==> config.mk <==
export PLATFORM = asap7
export DESIGN_NAME = arm_dp_controller_flat
export DESIGN_NICKNAME = d
export VERILOG_FILES = /design/src/rtl/arm_ctrl_pkg.sv /design/src/rtl/arm_dp_controller_if.sv /design/src/rtl/arm_instr_decode.sv /design/src/rtl/arm_dp_controller.sv /design/src/flat_wrapper.sv
export SDC_FILE = /design/constraint.sdc
export NUM_CORES = 1
export LEC_CHECK = 0
export BUFFER_PORTS_ARGS = -buffer_cell BUFx3_ASAP7_75t_R
export CORE_MARGIN = 1.2
export CORE_UTILIZATION = 34
export CORNER = BC
export CTS_CLUSTER_DIAMETER = 40
export DETAILED_ROUTE_END_ITERATION = 8
export HOLD_SLACK_MARGIN = 5.0
export PLACE_DENSITY_LB_ADDON = 0.15
export SETUP_SLACK_MARGIN = 2.0
export SLEW_MARGIN = 40
export SYNTH_ARGS = -nofsm -noshare
export SYNTH_HDL_FRONTEND = slang
export SYNTH_SLANG_ARGS = --single-unit
==> constraint.sdc <==
# times in ps, capacitances in fF
create_clock -name clk -period 270 [get_ports clk]
set_clock_uncertainty 15 [all_clocks]
set_input_delay 54 -clock clk [delete_from_list [all_inputs] [get_ports clk]]
set_output_delay 54 -clock clk [all_outputs]
set_load 1 [all_outputs]
==> src/rtl/arm_ctrl_pkg.sv <==
// Shared types and encodings for the ARM data-processing control unit.
package arm_ctrl_pkg;

  localparam int unsigned INSTR_W    = 32;
  localparam int unsigned REG_ADDR_W = 4;
  localparam int unsigned OPCODE_W   = 4;
  localparam int unsigned SHIFT_OP_W = 3;
  localparam int unsigned RS_SEL_W   = 2;
  localparam int unsigned CLASS_W    = 3;

  typedef enum logic [2:0] {
    ST_IDLE,
    ST_FETCH,
    ST_READ,
    ST_EXEC,
    ST_WB
  } state_t;

  // ARM data-processing opcodes, I[24:21]
  localparam logic [OPCODE_W-1:0] OP_AND = 4'h0;
  localparam logic [OPCODE_W-1:0] OP_EOR = 4'h1;
  localparam logic [OPCODE_W-1:0] OP_SUB = 4'h2;
  localparam logic [OPCODE_W-1:0] OP_RSB = 4'h3;
  localparam logic [OPCODE_W-1:0] OP_ADD = 4'h4;
  localparam logic [OPCODE_W-1:0] OP_ADC = 4'h5;
  localparam logic [OPCODE_W-1:0] OP_SBC = 4'h6;
  localparam logic [OPCODE_W-1:0] OP_RSC = 4'h7;
  localparam logic [OPCODE_W-1:0] OP_TST = 4'h8;
  localparam logic [OPCODE_W-1:0] OP_TEQ = 4'h9;
  localparam logic [OPCODE_W-1:0] OP_CMP = 4'hA;
  localparam logic [OPCODE_W-1:0] OP_CMN = 4'hB;
  localparam logic [OPCODE_W-1:0] OP_ORR = 4'hC;
  localparam logic [OPCODE_W-1:0] OP_MOV = 4'hD;
  localparam logic [OPCODE_W-1:0] OP_BIC = 4'hE;
  localparam logic [OPCODE_W-1:0] OP_MVN = 4'hF;

  localparam logic [1:0] SH_LSL = 2'b00;
  localparam logic [1:0] SH_LSR = 2'b01;
  localparam logic [1:0] SH_ASR = 2'b10;
  localparam logic [1:0] SH_ROR = 2'b11;

  // Shift-amount source select
  localparam logic [RS_SEL_W-1:0] RS_ROT_IMM = 2'b00;
  localparam logic [RS_SEL_W-1:0] RS_REG     = 2'b01;
  localparam logic [RS_SEL_W-1:0] RS_IMM5    = 2'b10;

  // Instruction class, I[27:25]
  localparam logic [CLASS_W-1:0] CLS_DP_REG = 3'b000;
  localparam logic [CLASS_W-1:0] CLS_DP_IMM = 3'b001;
  localparam logic [CLASS_W-1:0] CLS_BRANCH = 3'b101;

  typedef struct packed {
    logic                  und_ins;
    logic                  is_branch;
    logic                  rm_imm_s_ctrl;
    logic [RS_SEL_W-1:0]   rs_imm_s_ctrl;
    logic [SHIFT_OP_W-1:0] shift_op;
    logic [OPCODE_W-1:0]   alu_op;
  } decode_t;

  // Compare/test opcodes update flags only and never write Rd
  function automatic logic is_test_op(input logic [OPCODE_W-1:0] op);
    return op[3:2] == 2'b10;
  endfunction

endpackage

==> src/rtl/arm_dp_controller_if.sv <==
// Control-unit bus: IR/condition in from fetch, fields and strobes out to the datapath.
interface arm_dp_controller_if;
  import arm_ctrl_pkg::*;

  logic [INSTR_W-1:0]    I;
  logic                  W_IR_valid;
  logic [REG_ADDR_W-1:0] rd;
  logic [REG_ADDR_W-1:0] rn;
  logic [REG_ADDR_W-1:0] rm;
  logic [REG_ADDR_W-1:0] rs;
  logic [4:0]            imm5;
  logic [11:0]           imm12;
  logic [23:0]           imm24;
  logic                  Und_Ins;
  logic                  write_pc;
  logic                  write_ir;
  logic                  write_reg;
  logic                  LA;
  logic                  LB;
  logic                  LC;
  logic                  LF;
  logic                  S_ctrl;
  logic                  rm_imm_s_ctrl;
  logic [RS_SEL_W-1:0]   rs_imm_s_ctrl;
  logic [SHIFT_OP_W-1:0] Shift_OP_ctrl;
  logic [OPCODE_W-1:0]   ALU_OP_ctrl;

  modport master (
    output I, W_IR_valid,
    input  rd, rn, rm, rs, imm5, imm12, imm24, Und_Ins,
    input  write_pc, write_ir, write_reg, LA, LB, LC, LF, S_ctrl,
    input  rm_imm_s_ctrl, rs_imm_s_ctrl, Shift_OP_ctrl, ALU_OP_ctrl
  );

  modport slave (
    input  I, W_IR_valid,
    output rd, rn, rm, rs, imm5, imm12, imm24, Und_Ins,
    output write_pc, write_ir, write_reg, LA, LB, LC, LF, S_ctrl,
    output rm_imm_s_ctrl, rs_imm_s_ctrl, Shift_OP_ctrl, ALU_OP_ctrl
  );

endinterface

==> src/rtl/arm_instr_decode.sv <==
// Combinational class decode and shifter/ALU select generation for one instruction.
module arm_instr_decode
  import arm_ctrl_pkg::*;
(
  input  logic [CLASS_W-1:0]  cls,
  input  logic [OPCODE_W-1:0] opcode,
  input  logic [1:0]          shift_type,
  input  logic                bit7,
  input  logic                bit4,
  output decode_t             dec
);

  always_comb begin
    dec               = '0;
    dec.alu_op        = opcode;
    dec.rs_imm_s_ctrl = RS_IMM5;
    dec.shift_op      = {shift_type, 1'b0};
    case (cls)
      CLS_DP_IMM: begin
        dec.rm_imm_s_ctrl = 1'b1;
        dec.rs_imm_s_ctrl = RS_ROT_IMM;
        dec.shift_op      = 3'b111;
      end
      CLS_DP_REG: begin
        // bit4=1 with bit7=1 is the multiply / halfword-transfer space
        if (!bit4) begin
          dec.rs_imm_s_ctrl = RS_IMM5;
          dec.shift_op      = {shift_type, 1'b0};
        end else if (!bit7) begin
          dec.rs_imm_s_ctrl = RS_REG;
          dec.shift_op      = {shift_type, 1'b1};
        end else begin
          dec.und_ins = 1'b1;
        end
      end
      CLS_BRANCH: dec.is_branch = 1'b1;
      default:    dec.und_ins   = 1'b1;
    endcase
  end

endmodule

==> src/rtl/arm_dp_controller.sv <==
// Multicycle FETCH/READ/EXEC/WB sequencer for ARM data-processing instructions.
module arm_dp_controller
  import arm_ctrl_pkg::*;
(
  input  logic                clk,
  input  logic                rst,
  arm_dp_controller_if.slave  bus
);

  decode_t dec;
  state_t  state;
  logic    skip;
  logic    write_pc_q;
  logic    write_ir_q;
  logic    write_reg_q;
  logic    lf_q;
  logic    s_ctrl_q;

  arm_instr_decode u_decode (
    .cls        (bus.I[27:25]),
    .opcode     (bus.I[24:21]),
    .shift_type (bus.I[6:5]),
    .bit7       (bus.I[7]),
    .bit4       (bus.I[4]),
    .dec        (dec)
  );

  assign bus.rd    = bus.I[15:12];
  assign bus.rn    = bus.I[19:16];
  assign bus.rm    = bus.I[3:0];
  assign bus.rs    = bus.I[11:8];
  assign bus.imm5  = bus.I[11:7];
  assign bus.imm12 = bus.I[11:0];
  assign bus.imm24 = bus.I[23:0];

  assign bus.Und_Ins       = dec.und_ins;
  assign bus.rm_imm_s_ctrl = dec.rm_imm_s_ctrl;
  assign bus.rs_imm_s_ctrl = dec.rs_imm_s_ctrl;
  assign bus.Shift_OP_ctrl = dec.shift_op;
  assign bus.ALU_OP_ctrl   = dec.alu_op;

  // The IR is only loaded at the end of FETCH, so operand latching in READ
  // must follow the freshly loaded instruction rather than a registered copy.
  assign skip   = dec.und_ins | dec.is_branch | ~bus.W_IR_valid;
  assign bus.LA = (state == ST_READ) & ~skip;
  assign bus.LB = (state == ST_READ) & ~skip;
  assign bus.LC = (state == ST_READ) & ~skip;

  assign bus.write_pc  = write_pc_q;
  assign bus.write_ir  = write_ir_q;
  assign bus.write_reg = write_reg_q;
  assign bus.LF        = lf_q;
  assign bus.S_ctrl    = s_ctrl_q;

  // Strobes are loaded on the edge that enters the state they belong to
  always_ff @(posedge clk) begin
    if (!rst) begin
      state       <= ST_IDLE;
      write_pc_q  <= 1'b0;
      write_ir_q  <= 1'b0;
      write_reg_q <= 1'b0;
      lf_q        <= 1'b0;
      s_ctrl_q    <= 1'b0;
    end else begin
      write_pc_q  <= 1'b0;
      write_ir_q  <= 1'b0;
      write_reg_q <= 1'b0;
      lf_q        <= 1'b0;
      s_ctrl_q    <= 1'b0;
      case (state)
        ST_IDLE: begin
          state      <= ST_FETCH;
          write_pc_q <= 1'b1;
          write_ir_q <= 1'b1;
        end
        ST_FETCH: state <= ST_READ;
        ST_READ: begin
          if (skip) begin
            state      <= ST_FETCH;
            write_pc_q <= 1'b1;
            write_ir_q <= 1'b1;
          end else begin
            state    <= ST_EXEC;
            lf_q     <= 1'b1;
            s_ctrl_q <= bus.I[20];
          end
        end
        ST_EXEC: begin
          state       <= ST_WB;
          write_reg_q <= ~is_test_op(dec.alu_op);
        end
        ST_WB: begin
          state      <= ST_FETCH;
          write_pc_q <= 1'b1;
          write_ir_q <= 1'b1;
        end
        default: state <= ST_IDLE;
      endcase
    end
  end

endmodule

==> src/flat_wrapper.sv <==
// flat-port wrapper written by rule: the top's interface ports become plain ports
module arm_dp_controller_flat import arm_ctrl_pkg::*;
  (clk, rst, bus_I, bus_W_IR_valid, bus_rd, bus_rn, bus_rm, bus_rs, bus_imm5, bus_imm12, bus_imm24, bus_Und_Ins, bus_write_pc, bus_write_ir, bus_write_reg, bus_LA, bus_LB, bus_LC, bus_LF, bus_S_ctrl, bus_rm_imm_s_ctrl, bus_rs_imm_s_ctrl, bus_Shift_OP_ctrl, bus_ALU_OP_ctrl);
  arm_dp_controller_if bus_i ();
  input  logic clk;
  input  logic rst;
  input wire logic [$bits(bus_i.I)-1:0] bus_I;
  input wire logic [$bits(bus_i.W_IR_valid)-1:0] bus_W_IR_valid;
  output wire logic [$bits(bus_i.rd)-1:0] bus_rd;
  output wire logic [$bits(bus_i.rn)-1:0] bus_rn;
  output wire logic [$bits(bus_i.rm)-1:0] bus_rm;
  output wire logic [$bits(bus_i.rs)-1:0] bus_rs;
  output wire logic [$bits(bus_i.imm5)-1:0] bus_imm5;
  output wire logic [$bits(bus_i.imm12)-1:0] bus_imm12;
  output wire logic [$bits(bus_i.imm24)-1:0] bus_imm24;
  output wire logic [$bits(bus_i.Und_Ins)-1:0] bus_Und_Ins;
  output wire logic [$bits(bus_i.write_pc)-1:0] bus_write_pc;
  output wire logic [$bits(bus_i.write_ir)-1:0] bus_write_ir;
  output wire logic [$bits(bus_i.write_reg)-1:0] bus_write_reg;
  output wire logic [$bits(bus_i.LA)-1:0] bus_LA;
  output wire logic [$bits(bus_i.LB)-1:0] bus_LB;
  output wire logic [$bits(bus_i.LC)-1:0] bus_LC;
  output wire logic [$bits(bus_i.LF)-1:0] bus_LF;
  output wire logic [$bits(bus_i.S_ctrl)-1:0] bus_S_ctrl;
  output wire logic [$bits(bus_i.rm_imm_s_ctrl)-1:0] bus_rm_imm_s_ctrl;
  output wire logic [$bits(bus_i.rs_imm_s_ctrl)-1:0] bus_rs_imm_s_ctrl;
  output wire logic [$bits(bus_i.Shift_OP_ctrl)-1:0] bus_Shift_OP_ctrl;
  output wire logic [$bits(bus_i.ALU_OP_ctrl)-1:0] bus_ALU_OP_ctrl;
  assign bus_i.I = bus_I;
  assign bus_i.W_IR_valid = bus_W_IR_valid;
  assign bus_rd = bus_i.rd;
  assign bus_rn = bus_i.rn;
  assign bus_rm = bus_i.rm;
  assign bus_rs = bus_i.rs;
  assign bus_imm5 = bus_i.imm5;
  assign bus_imm12 = bus_i.imm12;
  assign bus_imm24 = bus_i.imm24;
  assign bus_Und_Ins = bus_i.Und_Ins;
  assign bus_write_pc = bus_i.write_pc;
  assign bus_write_ir = bus_i.write_ir;
  assign bus_write_reg = bus_i.write_reg;
  assign bus_LA = bus_i.LA;
  assign bus_LB = bus_i.LB;
  assign bus_LC = bus_i.LC;
  assign bus_LF = bus_i.LF;
  assign bus_S_ctrl = bus_i.S_ctrl;
  assign bus_rm_imm_s_ctrl = bus_i.rm_imm_s_ctrl;
  assign bus_rs_imm_s_ctrl = bus_i.rs_imm_s_ctrl;
  assign bus_Shift_OP_ctrl = bus_i.Shift_OP_ctrl;
  assign bus_ALU_OP_ctrl = bus_i.ALU_OP_ctrl;
  arm_dp_controller u_core (.clk(clk), .rst(rst), .bus(bus_i));
endmodule
Word level (Yosys, flattened, before mapping)
Cells that the tools add are included.
{ "totals": {"register_bits": 7, "out_inout_bits": 76, "wordCells": 40, "in_bits": 35} }
{ "classes": {"bitwise_logic": 8, "reduce_logical": 7, "mux": 13, "n_eq_ne": 7} }
{ "op_table": {"columns": ["operator", "count"], "rows": [
  ["$pmux 3 s4", 1],
  ["$mux 5", 2],
  ["$pmux 5 s2", 1],
  ["$eq 3x1->1 const B", 2],
  ["$eq 3x2->1 const B", 2],
  ["$eq 3x3->1 const B", 2],
  ["$logic_not 3->1", 2],
  ["$mux 1", 6],
  ["$not 1->1", 5],
  ["$pmux 1 s2", 2],
  ["$reduce_and 2->1", 2],
  ["$reduce_or 2->1", 2],
  ["$reduce_or 3->1", 1],
  ["$eq 2x2->1 const B", 1],
  ["$mux 2", 1],
  ["$or 1x1->1", 2],
  ["$and 1x1->1", 1]
]} }

Logic depth before layout (Yosys ltp)
Gate-level depths: netlist (run 1).
{ "depth": {"ltp_word": 7, "ltp_mapped": 5, "mapped_depth_nobuf": 4} }

Modules after synthesis
A second synthesis (run 1) with hierarchy kept.
{ "unflattened": {"cells_unflattened": 104, "area_unflattened_um2": 9.725} }
{ "modules_own_cells": {"columns": ["module", "area_per_inst_um2", "instances", "cells_per_inst"], "rows": [
  ["arm_dp_controller", 8.150, 1, 86],
  ["arm_instr_decode", 1.575, 1, 18]
]} }

Least setup slack after synthesis (run 1)
OpenSTA, ideal clock, no wires.
{ "synth_path": {"kind": "input port to output port", "start": "input port bus_I[4]", "end": "output port bus_LB", "n_path_buf": 2, "t_arrival_ps": 125.7, "slack_ps": 75.3, "path_stages": 5, "cell_sequence": "INVx1 -> OR3x1 -> AND4x1 -> BUFx6f -> BUFx2"} }
{ "synth_via": {"elab_chain_cells": 6} }
{ "synth_lines": {"columns": ["item", "line", "source"], "rows": [
  ["start, declared", "flat_wrapper.sv:7", "input wire logic [$bits(bus_i.I)-1:0] bus_I;"],
  ["$mux 1", "arm_instr_decode.sv:26", "if (!bit4) begin"],
  ["$pmux 1 s2", "arm_instr_decode.sv:18", "case (cls)"],
  ["$or 1x1->1 (2 in a row)", "arm_dp_controller.sv:44", "assign skip = dec.und_ins | dec.is_branch | ~bus.W_IR_valid;"],
  ["$not 1->1", null, null],
  ["$and 1x1->1", null, null],
  ["end, declared", "flat_wrapper.sv:21", "output wire logic [$bits(bus_i.LB)-1:0] bus_LB;"]
]} }
No other way between the ends.

Worst setup path in the final report (run 1)
{ "layout_path": {"start": "register u_core.state[1]", "end": "output port bus_LA"} }
{ "layout_via": {"elab_chain_cells": 2} }
{ "layout_lines": {"columns": ["item", "line", "source"], "rows": [
  ["start, declared", "arm_dp_controller.sv:11", "state_t state;"],
  ["start signal, assigned", "arm_dp_controller.sv:58", "state <= ST_IDLE;"],
  ["start signal, assigned", "arm_dp_controller.sv:72", "state <= ST_FETCH;"],
  ["start signal, assigned", "arm_dp_controller.sv:76", "ST_FETCH: state <= ST_READ;"],
  ["$eq 3x2->1", "arm_dp_controller.sv:45", "assign bus.LA = (state == ST_READ) & ~skip;"],
  ["$and 1x1->1", "arm_dp_controller.sv:45", null],
  ["end, declared", "flat_wrapper.sv:20", "output wire logic [$bits(bus_i.LA)-1:0] bus_LA;"]
]} }
No other way between the ends.

==> impl_results.md, run 1 <==
* Status: completed
* CP max stage cell: DFFHQNx1
* Final Power at 0.103 mW
* Max Cap Viol at 0
* Ys flop type: DFFHQNx1
* Arr. time, crit path at 154 ps
* Final Non-Filler Cells at 123
* Largest net degree at the start of global routing at 7
* Critical R2R Launch: u_core.state[1]
* Buffer depth of the longest clock path at 2
* Leakage at 6.00 nW
* Hold path cells at 2
* Die Area at 59.5 µm²
* FF-to-FF path depth at 4
* Die width at 7.71 µm
* Synth warn at 1
* Comb pwr share at 26.9%
* RePlAce Congestion at 0.491
* Root Buffer: BUFx2
* Largest Register: u_core.state
* Post-synth top cells: BUFx2, INVx1, DFFHQNx1
* Max incr delay on CP at 45 ps
* Setup repair bufs after CTS at 0
* Fraction of layout cells with a size suffix above 1 at 63.5%
* P_sw at 0.0256 mW
* Asr flop ratio synth at 0%
* Worst Hold Class: input port to flop
* Syn_area_per_cell at 0.0897 µm²
* Crit end category: output pin
* DP Wirelength at 145 µm
* Core area at 26.9 µm²
* Sequential-to-total area share from yosys stat at 21.3%
* M3 wire len at 54 µm
* P&R area growth vs syn at 0.148%
* Mapped Area at 9.59 µm²
* Pin slew with the least headroom to its limit at 34.8 ps
* GRT Util Overall at 3.34%
* Top post-synthesis cells by area: BUFx2, DFFHQNx1, INVx1, AO21x1, AND2x2
* M2 wire length at 41 µm
* CTS Hold Buffers Added at 0
* Pwr dens at 10700 nW/µm²
* Worst-path clk slew at 11 ps
* Flops & latches, synth at 7
* Vias in the first global route at 589
* Setup CP Type: flop to output pin
* ANT cells at 0
* Number of nets in the layout at 121
* H-tree level count at 1
* Critical Path Fanout Max at 6
* Internal at 0.0776 mW
* Slew HR at 89.1%
* Worst slack, placed at 55.1 ps
* Crit start category: flop
* TritonCTS clock tree: built
* Placed Cells incl. Taps at 119
* Worst path cell trace: INVx2, AND3x1, AND4x1, BUFx3
* Antenna Nets Post-Route at 0
* First drt pass iteration count at 2
* Number of flip-flops in the largest register at 3
* Fill count at 149
* Largest area contributor in the netlist: BUFx2
* M4 WL at 40 µm
* Final Cycle Share at 82.6%
* DRC viols at 0
* Setup_tns at 0 ps
* Gate count after technology mapping at 107
* Die H at 7.71 µm
* R2R Path End: u_core.bus.S_ctrl
* Fin. Hold Viols at 0
* Skew-Pair Late Insertion Delay at 27 ps
* Global route overflow at 0
* Hold Crit Start: bus_I[20]
* Hold EP: u_core.bus.S_ctrl
* Most common cell in the netlist: BUFx2
* First-pass GRT wire length at 246 µm
* Seq pwr share at 40.6%
* Data required, critical path at 201 ps
* Yosys cell types at 18
* Slew Limit Fails at 0
* Fin crit period at 223 ps
* WL/cell at 1.32 µm
* RSZ-0062 raised after global routing: no
* # resized after CTS at 0
* Synthesized net count at 142
* Final WS setup at 47.1 ps
* Final WL at 162 µm
* DRT iter0 DRCs at 5
* Clock sink total at 7
* Clock share of power at 32.5%
* Vias per Instance at 4.82
* Share of the synthesized area in the top cell type at 49.4%
* Total number of vias at 593
* Fmax at 4.49 GHz
* Sw Ratio at 24.8%
* Number of port buffers at 40
* TritonCTS Buffers at 3
* Starting density of the core at 35.7%
* I/O pin count at 111
* Setup violators final at 0
* Worst R2R Setup Slack at 116 ps
* Peak VDD IR at 0.00297 V
* FP Rows at 19
routing by layer:
layer	share of wire [%]	global-route usage, %	vias up
M7	0	0	-
M4	25	4.83	60
M3	33	5.29	54
M5	15	2.01	27
M6	1.2	0.763	0
M1	-	-	219
M2	25	4.40	233
layout make-up:
type,count,area (µm²),area share (%)
multi-input cells,21,2.08,21.7
well taps,38,1.11,11.5
repair buffers,40,3.50,36.4
flip-flops and latches,7,2.04,21.2
inverters,13,0.583,6.07
clock buffers,4,0.292,3.03
kinds of logic after synthesis:
family	share of synthesized area [%]
AOI/OAI and AO/OA	7.90
DFF	21.3
buffers and inverters	57.0
and+or+nand+nor	13.8
worst max-delay path: cells and delay by family (launching register included):
| family | cells | cell delay [ps] |
|---|---|---|
| simple gates | 2 | 52 |
| flops | 1 | 45 |
| buf+inv | 2 | 28 |
power by group through the flow:
stage | logic [mW] | clock network, mW | registers [mW]
after global routing | 0.0293 | 0.0369 | 0.0420
final | 0.0278 | 0.0335 | 0.0419
after CTS | 0.0282 | 0.0343 | 0.0419
after global placement | 0.0282 | 0 | 0.0430
after floorplan | 0.0312 | 0 | 0.0428
after detailed placement | 0.0281 | 0 | 0.0430
worst max-delay path by stage:
| stage | startpoint | end |
|---|---|---|
| 6_report | u_core.state[1] | bus_LA |
| 5_1_grt | u_core.state[1] | bus_LC |
| 4_1_cts | u_core.state[1] | bus_LC |
| 3_5_place_dp | bus_I[4] | bus_LC |
| 3_3_place_gp | bus_I[4] | bus_LA |
| 2_1_floorplan | bus_I[4] | bus_LB |
metrics by stage:
stage / hold WS, ps / area, µm² / utilization [%]
2_1_floorplan: 26.7 / 9.59 / -
3_3_place_gp: 28.8 / 9.32 / 34.7
3_5_place_dp: 28.8 / 9.32 / 34.7
4_1_cts: 22.2 / 9.61 / 35.8
5_1_grt: 21.3 / 9.61 / 35.8
6_report: 22.7 / 9.61 / 35.8
placed cells by master, fill, tap and decap left out:
cell and instances:
OA211x2 1, OR5x1 1, BUFx3 40, NOR2x1 1
OR3x1 1, AND4x1 1, AND4x2 2, AND3x1 1
NAND3x1 1, OA21x2 2, AND3x2 1, AND2x2 3
INVx2 1, INVx1 12, NAND2x1 1, BUFx2 4
AO21x1 5, DFFHQNx1 7
(Power assumes the default switching activity.)
==> run 2: changes to the inputs <==
--- a/config.mk
+++ b/config.mk
@@ -5,6 +5,7 @@
 export SDC_FILE = /design/constraint.sdc
 export NUM_CORES = 1
 export LEC_CHECK = 0
+export ABC_AREA = 1
 export BUFFER_PORTS_ARGS = -buffer_cell BUFx3_ASAP7_75t_R
 export CORE_MARGIN = 1.2
 export CORE_UTILIZATION = 34
==> constraint.sdc (replaced) <==
# times in ps, capacitances in fF
create_clock -name clk -period 225 [get_ports clk]
set_clock_uncertainty 15 [all_clocks]
set_input_delay 45 -clock clk [delete_from_list [all_inputs] [get_ports clk]]
set_output_delay 45 -clock clk [all_outputs]
set_load 1 [all_outputs]
==> run 2 against run 1 <==
Effect of this change:
- worst setup slack worse by 37 ps
- clock-buffer cell count unchanged
- combinational power up 45%
==> impl_results.md, run 2 <==
* Buffer depth of the longest clock path at 2
* Total number of vias at 621
* Asr flop ratio synth at 0%
* Crit start category: flop
* Synthesized net count at 152
* Worst-path clk slew at 11 ps
* Global route overflow at 0
* Fin. Hold Viols at 0
* Sw Ratio at 28.1%
* Peak VDD IR at 0.00469 V
* Vias in the first global route at 627
* Setup repair bufs after CTS at 0
* DRC viols at 0
* I/O pin count at 111
* Sequential-to-total area share from yosys stat at 18.7%
* Register Area at 2.04 µm²
* TritonCTS Buffers at 3
* Internal at 0.0937 mW
* Setup_tns at 0 ps
* Die H at 8.06 µm
* DRT iter0 DRCs at 6
* Most common cell in the netlist: BUFx2
* Slew Limit Fails at 0
* Most frequent cells in the layout: BUFx3, INVx1, NAND2x1, DFFHQNx1, BUFx2
* Largest net degree at the start of global routing at 6
* CTS Hold Buffers Added at 0
* Gate count after technology mapping at 117
* Largest area contributor in the netlist: BUFx2
* Worst Hold Class: input port to flop
* Clock sink total at 7
* Status: completed
* Number of nets in the layout at 133
* Post-synth top cells: BUFx2, INVx1, DFFHQNx1, NAND2x1
* First-pass GRT wire length at 281 µm
* Data required, critical path at 165 ps
* Fraction of layout cells with a size suffix above 1 at 57.7%
* WL/cell at 1.28 µm
* M3 wire len at 55 µm
* Largest Register: u_core.state
* ANT cells at 0
* GRT Util Overall at 3.39%
* Fin crit period at 214 ps
* Skew-Pair Late Insertion Delay at 27 ps
* Final instance area at 11.2 µm²
* Final Cycle Share at 95.3%
* Multi-input combinational cell area at 3.37 µm²
* Post-Place Cell Area at 10.9 µm²
* Top post-synthesis cells by area: BUFx2, DFFHQNx1, INVx1, NAND2x1, NOR2x2
* M2 wire length at 46 µm
* Number of port buffers at 40
* Mapped Area at 10.9 µm²
* Die Area at 64.9 µm²
* Pin slew with the least headroom to its limit at 30.0 ps
* DP Wirelength at 162 µm
* Comb pwr share at 30.9%
* RSZ-0062 raised after global routing: no
* Syn_area_per_cell at 0.0931 µm²
* Share of the synthesized area in the top cell type at 42.8%
* Arr. time, crit path at 154 ps
* # resized after CTS at 0
* Synth warn at 1
* Starting density of the core at 35.9%
* Core area at 30.3 µm²
* FP Rows at 20
* Pwr dens at 11700 nW/µm²
* M4 WL at 44 µm
* Leading cell type in the layout, fill and taps excluded: BUFx3
* First drt pass iteration count at 2
* Ys flop type: DFFHQNx1
* Max Cap Viol at 0
* Final Power at 0.130 mW
* Vias per Instance at 4.53
* Root Buffer: BUFx2
* Placed Cells incl. Taps at 133
* Fmax at 4.66 GHz
* Setup violators final at 0
* Slew HR at 90.6%
* Fill count at 168
* Number of flip-flops in the largest register at 3
* RePlAce Congestion at 0.517
* Seq pwr share at 38.6%
* Leakage at 6.89 nW
* Final Non-Filler Cells at 137
* P_sw at 0.0367 mW
* Antenna Nets Post-Route at 0
* Yosys cell types at 18
* Setup CP Type: flop to output pin
* H-tree level count at 1
* Final WL at 176 µm
* TritonCTS clock tree: built
* Final hold slack at 18.4 ps
* Clock share of power at 30.5%
* Flops & latches, synth at 7
* Critical Path Fanout Max at 3
* P&R area growth vs syn at 2.68%
* Die width at 8.06 µm
* Crit end category: output pin
==> run 2: cell count changes after synthesis, sizes merged, moves of 3 or more <==
| cell | delta |
|---|---|
| NAND2 | +8 |
| NOR2 | +5 |
| INV | +4 |
| AND2 | -3 |
==> run 2: power by group through the flow <==
stage                     clock network (mW)  logic, mW  registers [mW]
final                                 0.0398     0.0403          0.0503
after global routing                  0.0419     0.0424          0.0504
after CTS                             0.0404     0.0409          0.0503
after detailed placement                   0     0.0408          0.0516
after global placement                     0     0.0406          0.0516
after floorplan                            0     0.0423          0.0514
==> run 2: path summary, 6_finish.rpt <==
| check | startpoint | endpoint | slack (ps) | depth (start not counted) |
|---|---|---|---|---|
| hold / removal | bus_I[23] | u_core.bus.write_reg | 18 | 2 |
| setup reg to reg | u_core.state[1] | u_core.bus.S_ctrl | 96 | 5 |
| setup / recovery | u_core.state[1] | bus_LB | 11 | 6 |
| hold reg to reg | u_core.state[2] | u_core.state[2] | 35 | 1 |
==> run 2: area by class of cell <==
| type | instances | area share [%] |
|---|---|---|
| timing repair buffer | 40 | 31.3 |
| multi-input combinational | 29 | 30.1 |
| sequential | 7 | 18.3 |
| tap | 40 | 10.4 |
| inverter | 17 | 7.30 |
| clock buffer | 4 | 2.61 |
==> run 2: metal layers <==
metal,GRT usage (%),share of wire [%],vias up
M7,0,0,-
M6,0.478,0.57,0
M5,3.87,16,17
M4,4.03,25,70
M3,4.81,31,49
M2,4.46,26,242
M1,-,-,243
==> run 2: stage by stage <==
step           setup WS [ps]  util, %
2_1_floorplan           45.6        -
3_3_place_gp            30.9     35.9
3_5_place_dp            31.3     35.9
4_1_cts                 8.85     36.9
5_1_grt                 2.01     36.9
6_report                10.5     36.9
==> run 2: critical path: stages, from the launching register on <==
cell and delay [ps]:
DFFHQNx1 43, INVx1 14, NAND2x1 11, NOR2x1 14, NAND3x1 15, INVx1 13, BUFx3 15
==> run 2: kinds of logic after synthesis <==
| group | count (synthesis) | share of synthesized area [%] |
|---|---|---|
| AOI/OAI and AO/OA | 7 | 6.43 |
| DFF | 7 | 18.7 |
| buffers and inverters | 81 | 50.3 |
| and+or+nand+nor | 22 | 24.5 |
==> run 3: changes to the inputs <==
--- a/config.mk
+++ b/config.mk
@@ -8,9 +8,10 @@
 export ABC_AREA = 1
 export BUFFER_PORTS_ARGS = -buffer_cell BUFx3_ASAP7_75t_R
 export CORE_MARGIN = 1.2
-export CORE_UTILIZATION = 34
+export CORE_UTILIZATION = 31
 export CORNER = BC
 export CTS_CLUSTER_DIAMETER = 40
+export CTS_CLUSTER_SIZE = 30
 export DETAILED_ROUTE_END_ITERATION = 8
 export HOLD_SLACK_MARGIN = 5.0
 export PLACE_DENSITY_LB_ADDON = 0.15
==> constraint.sdc (replaced) <==
# times in ps, capacitances in fF
create_clock -name clk -period 170 [get_ports clk]
set_clock_uncertainty 15 [all_clocks]
set_input_delay 34 -clock clk [delete_from_list [all_inputs] [get_ports clk]]
set_output_delay 34 -clock clk [all_outputs]
set_load 1 [all_outputs]
==> run 3 against run 2 <==
Effect of this change:
- the run now ends with setup timing unresolved
- clock power increased by 34%
- first-iteration DRC count decreased by 100%
- routed wire length increased by 2.8%
- power increased by 37%
- die area increased by 6.8%
- worst hold slack got worse by 11 ps
- critical path depth unchanged
- critical endpoint is now bus_LC
- sequential power increased by 31%
- largest power group unchanged
- critical path type unchanged
- combinational power increased by 49%
==> impl_results.md, run 3 (synthesis gave the netlist of run 2 again) <==
* Most frequent cells in the layout: BUFx3, INVx1, NAND2x1, DFFHQNx1, BUFx2
* Slew Limit Fails at 0
* FF-to-FF path depth at 5
* RSZ-0062 raised after global routing: yes
* Die H at 8.33 µm
* Hold path cells at 2
* Number of port buffers at 40
* Worst slack, placed at 1.37 ps
* Critical Path Fanout Max at 3
* ANT cells at 0
* Setup CP Type: flop to output pin
* First drt pass iteration count at 1
* H-tree level count at 1
* RePlAce Congestion at 0.515
* DRT iter0 DRCs at 0
* Crit end category: output pin
* Status: complete, but fails checks
* M2 wire length at 49 µm
* Slew HR at 93.1%
* Worst R2R Setup Slack at 32 ps
* Antenna Nets Post-Route at 0
* TritonCTS clock tree: built
* Critical R2R Launch: u_core.state[1]
* Hold EP: u_core.bus.write_reg
* Worst path cell trace: INVx2, NAND2x1, NOR2x1, NAND3x1, INVx1, BUFx3
* Setup violators final at 3
* Max incr delay on CP at 41 ps
* FP Rows at 21
* Failing checks: setup timing
* Post-layout util at 36.4%
* Largest net degree at the start of global routing at 6
* P&R area growth vs syn at 10.6%
* Largest Register: u_core.state
* M4 WL at 43 µm
* Data required, critical path at 121 ps
* Final WS setup at -20.8 ps
* Worst Hold Class: input port to flop
* WL/cell at 1.22 µm
* Die Area at 69.3 µm²
* Root Buffer: BUFx2
* Hold Crit Start: bus_I[23]
* Peak VDD IR at 0.00670 V
* Vias in the first global route at 670
* Fin crit period at 191 ps
* Arr. time, crit path at 142 ps
* DP Wirelength at 156 µm
* Clock sink total at 7
* Die width at 8.33 µm
* DRC viols at 0
* First-pass GRT wire length at 287 µm
* Max Cap Viol at 0
* Pwr dens at 14900 nW/µm²
* I/O pin count at 111
* Fraction of layout cells with a size suffix above 1 at 62.3%
* Fin. Hold Viols at 0
* Leakage at 7.86 nW
* M3 wire len at 64 µm
* TritonCTS Buffers at 3
* R2R Path End: u_core.bus.write_reg
* Final Cycle Share at 112%
* Core area at 33.1 µm²
* Worst-path clk slew at 11 ps
* Number of flip-flops in the largest register at 3
* Fmax at 5.24 GHz
* Number of nets in the layout at 142
* Total number of vias at 688
* Buffer depth of the longest clock path at 2
* Crit start category: flop
* Leading cell type in the layout, fill and taps excluded: BUFx3
* Starting density of the core at 32.9%
* Pin slew with the least headroom to its limit at 22.2 ps
* Global route overflow at 0
* Final WL at 181 µm
* GRT Util Overall at 3.31%
* Worst setup path start: u_core.state[1]
* Skew-Pair Late Insertion Delay at 27 ps
* CP max stage cell: DFFHQNx1
* Vias per Instance at 4.65
-- run 3: cell types whose count changed in the layout (fill, tap and decap cells not counted) --
cell,before,now
BUFx3,40,49
INVx1,14,13
INVx2,2,3
-- run 3: worst max path at each step --
stage	end	slack, ps	depth (start not counted)
6_report	bus_LC	-21	6
5_1_grt	bus_LA	-29	6
4_1_cts	bus_LC	-27	6
3_5_place_dp	bus_LC	1	6
3_3_place_gp	bus_LA	3	6
2_1_floorplan	bus_LB	2	6
-- run 3: worst max-delay path: cells and delay by family (launching register included) --
kind                   cells  cell delay, ps
DFF                        1              41
buffers and inverters      3              36
and+or+nand+nor            3              36
-- run 3: area by class of cell --
class | instances | area (µm²)
timing repair buffer | 49 | 4.29
fill | 186 | 21.0
sequential | 7 | 2.04
clock buffer | 4 | 0.292
multi-input combinational | 29 | 3.37
tap | 42 | 1.22
inverter | 17 | 0.831
-- run 3: power by group --
group | internal, mW | switching [mW]
registers | 0.0647 | 0.00115
logic | 0.0329 | 0.0272
clock network | 0.0310 | 0.0223
total | 0.129 | 0.0506
-- run 3: stage by stage --
step / TNS (ps) / instances / cell area [µm²] / hold WS [ps] / total power [mW]
2_1_floorplan: 0 / 117 / 10.9 / 21.7 / 0.124
6_report: -62.4 / 148 / 12.0 / 7.41 / 0.179
3_3_place_gp: 0 / 139 / 11.3 / 34.6 / 0.125
5_1_grt: -87.6 / 148 / 12.0 / 6.12 / 0.186
4_1_cts: -80.0 / 146 / 11.9 / 6.93 / 0.179
3_5_place_dp: 0 / 139 / 11.3 / 33.2 / 0.125
-- run 3: per-layer routing --
metal / global-route usage [%] / part of all wire, %
M2: 4.91 / 27
M3: 4.92 / 35
M4: 4.47 / 24
M5: 2.32 / 12
M6: 0.463 / 1.1
M7: 0 / 0
-- run 3: what timing repair did --
item	CTS	global route
setup endpoints to repair	3	3
pin swaps	1	1
resized for setup	1	0
hold buffers	0	0
setup buffers	3	2
endpoints found under the hold margin	0	0
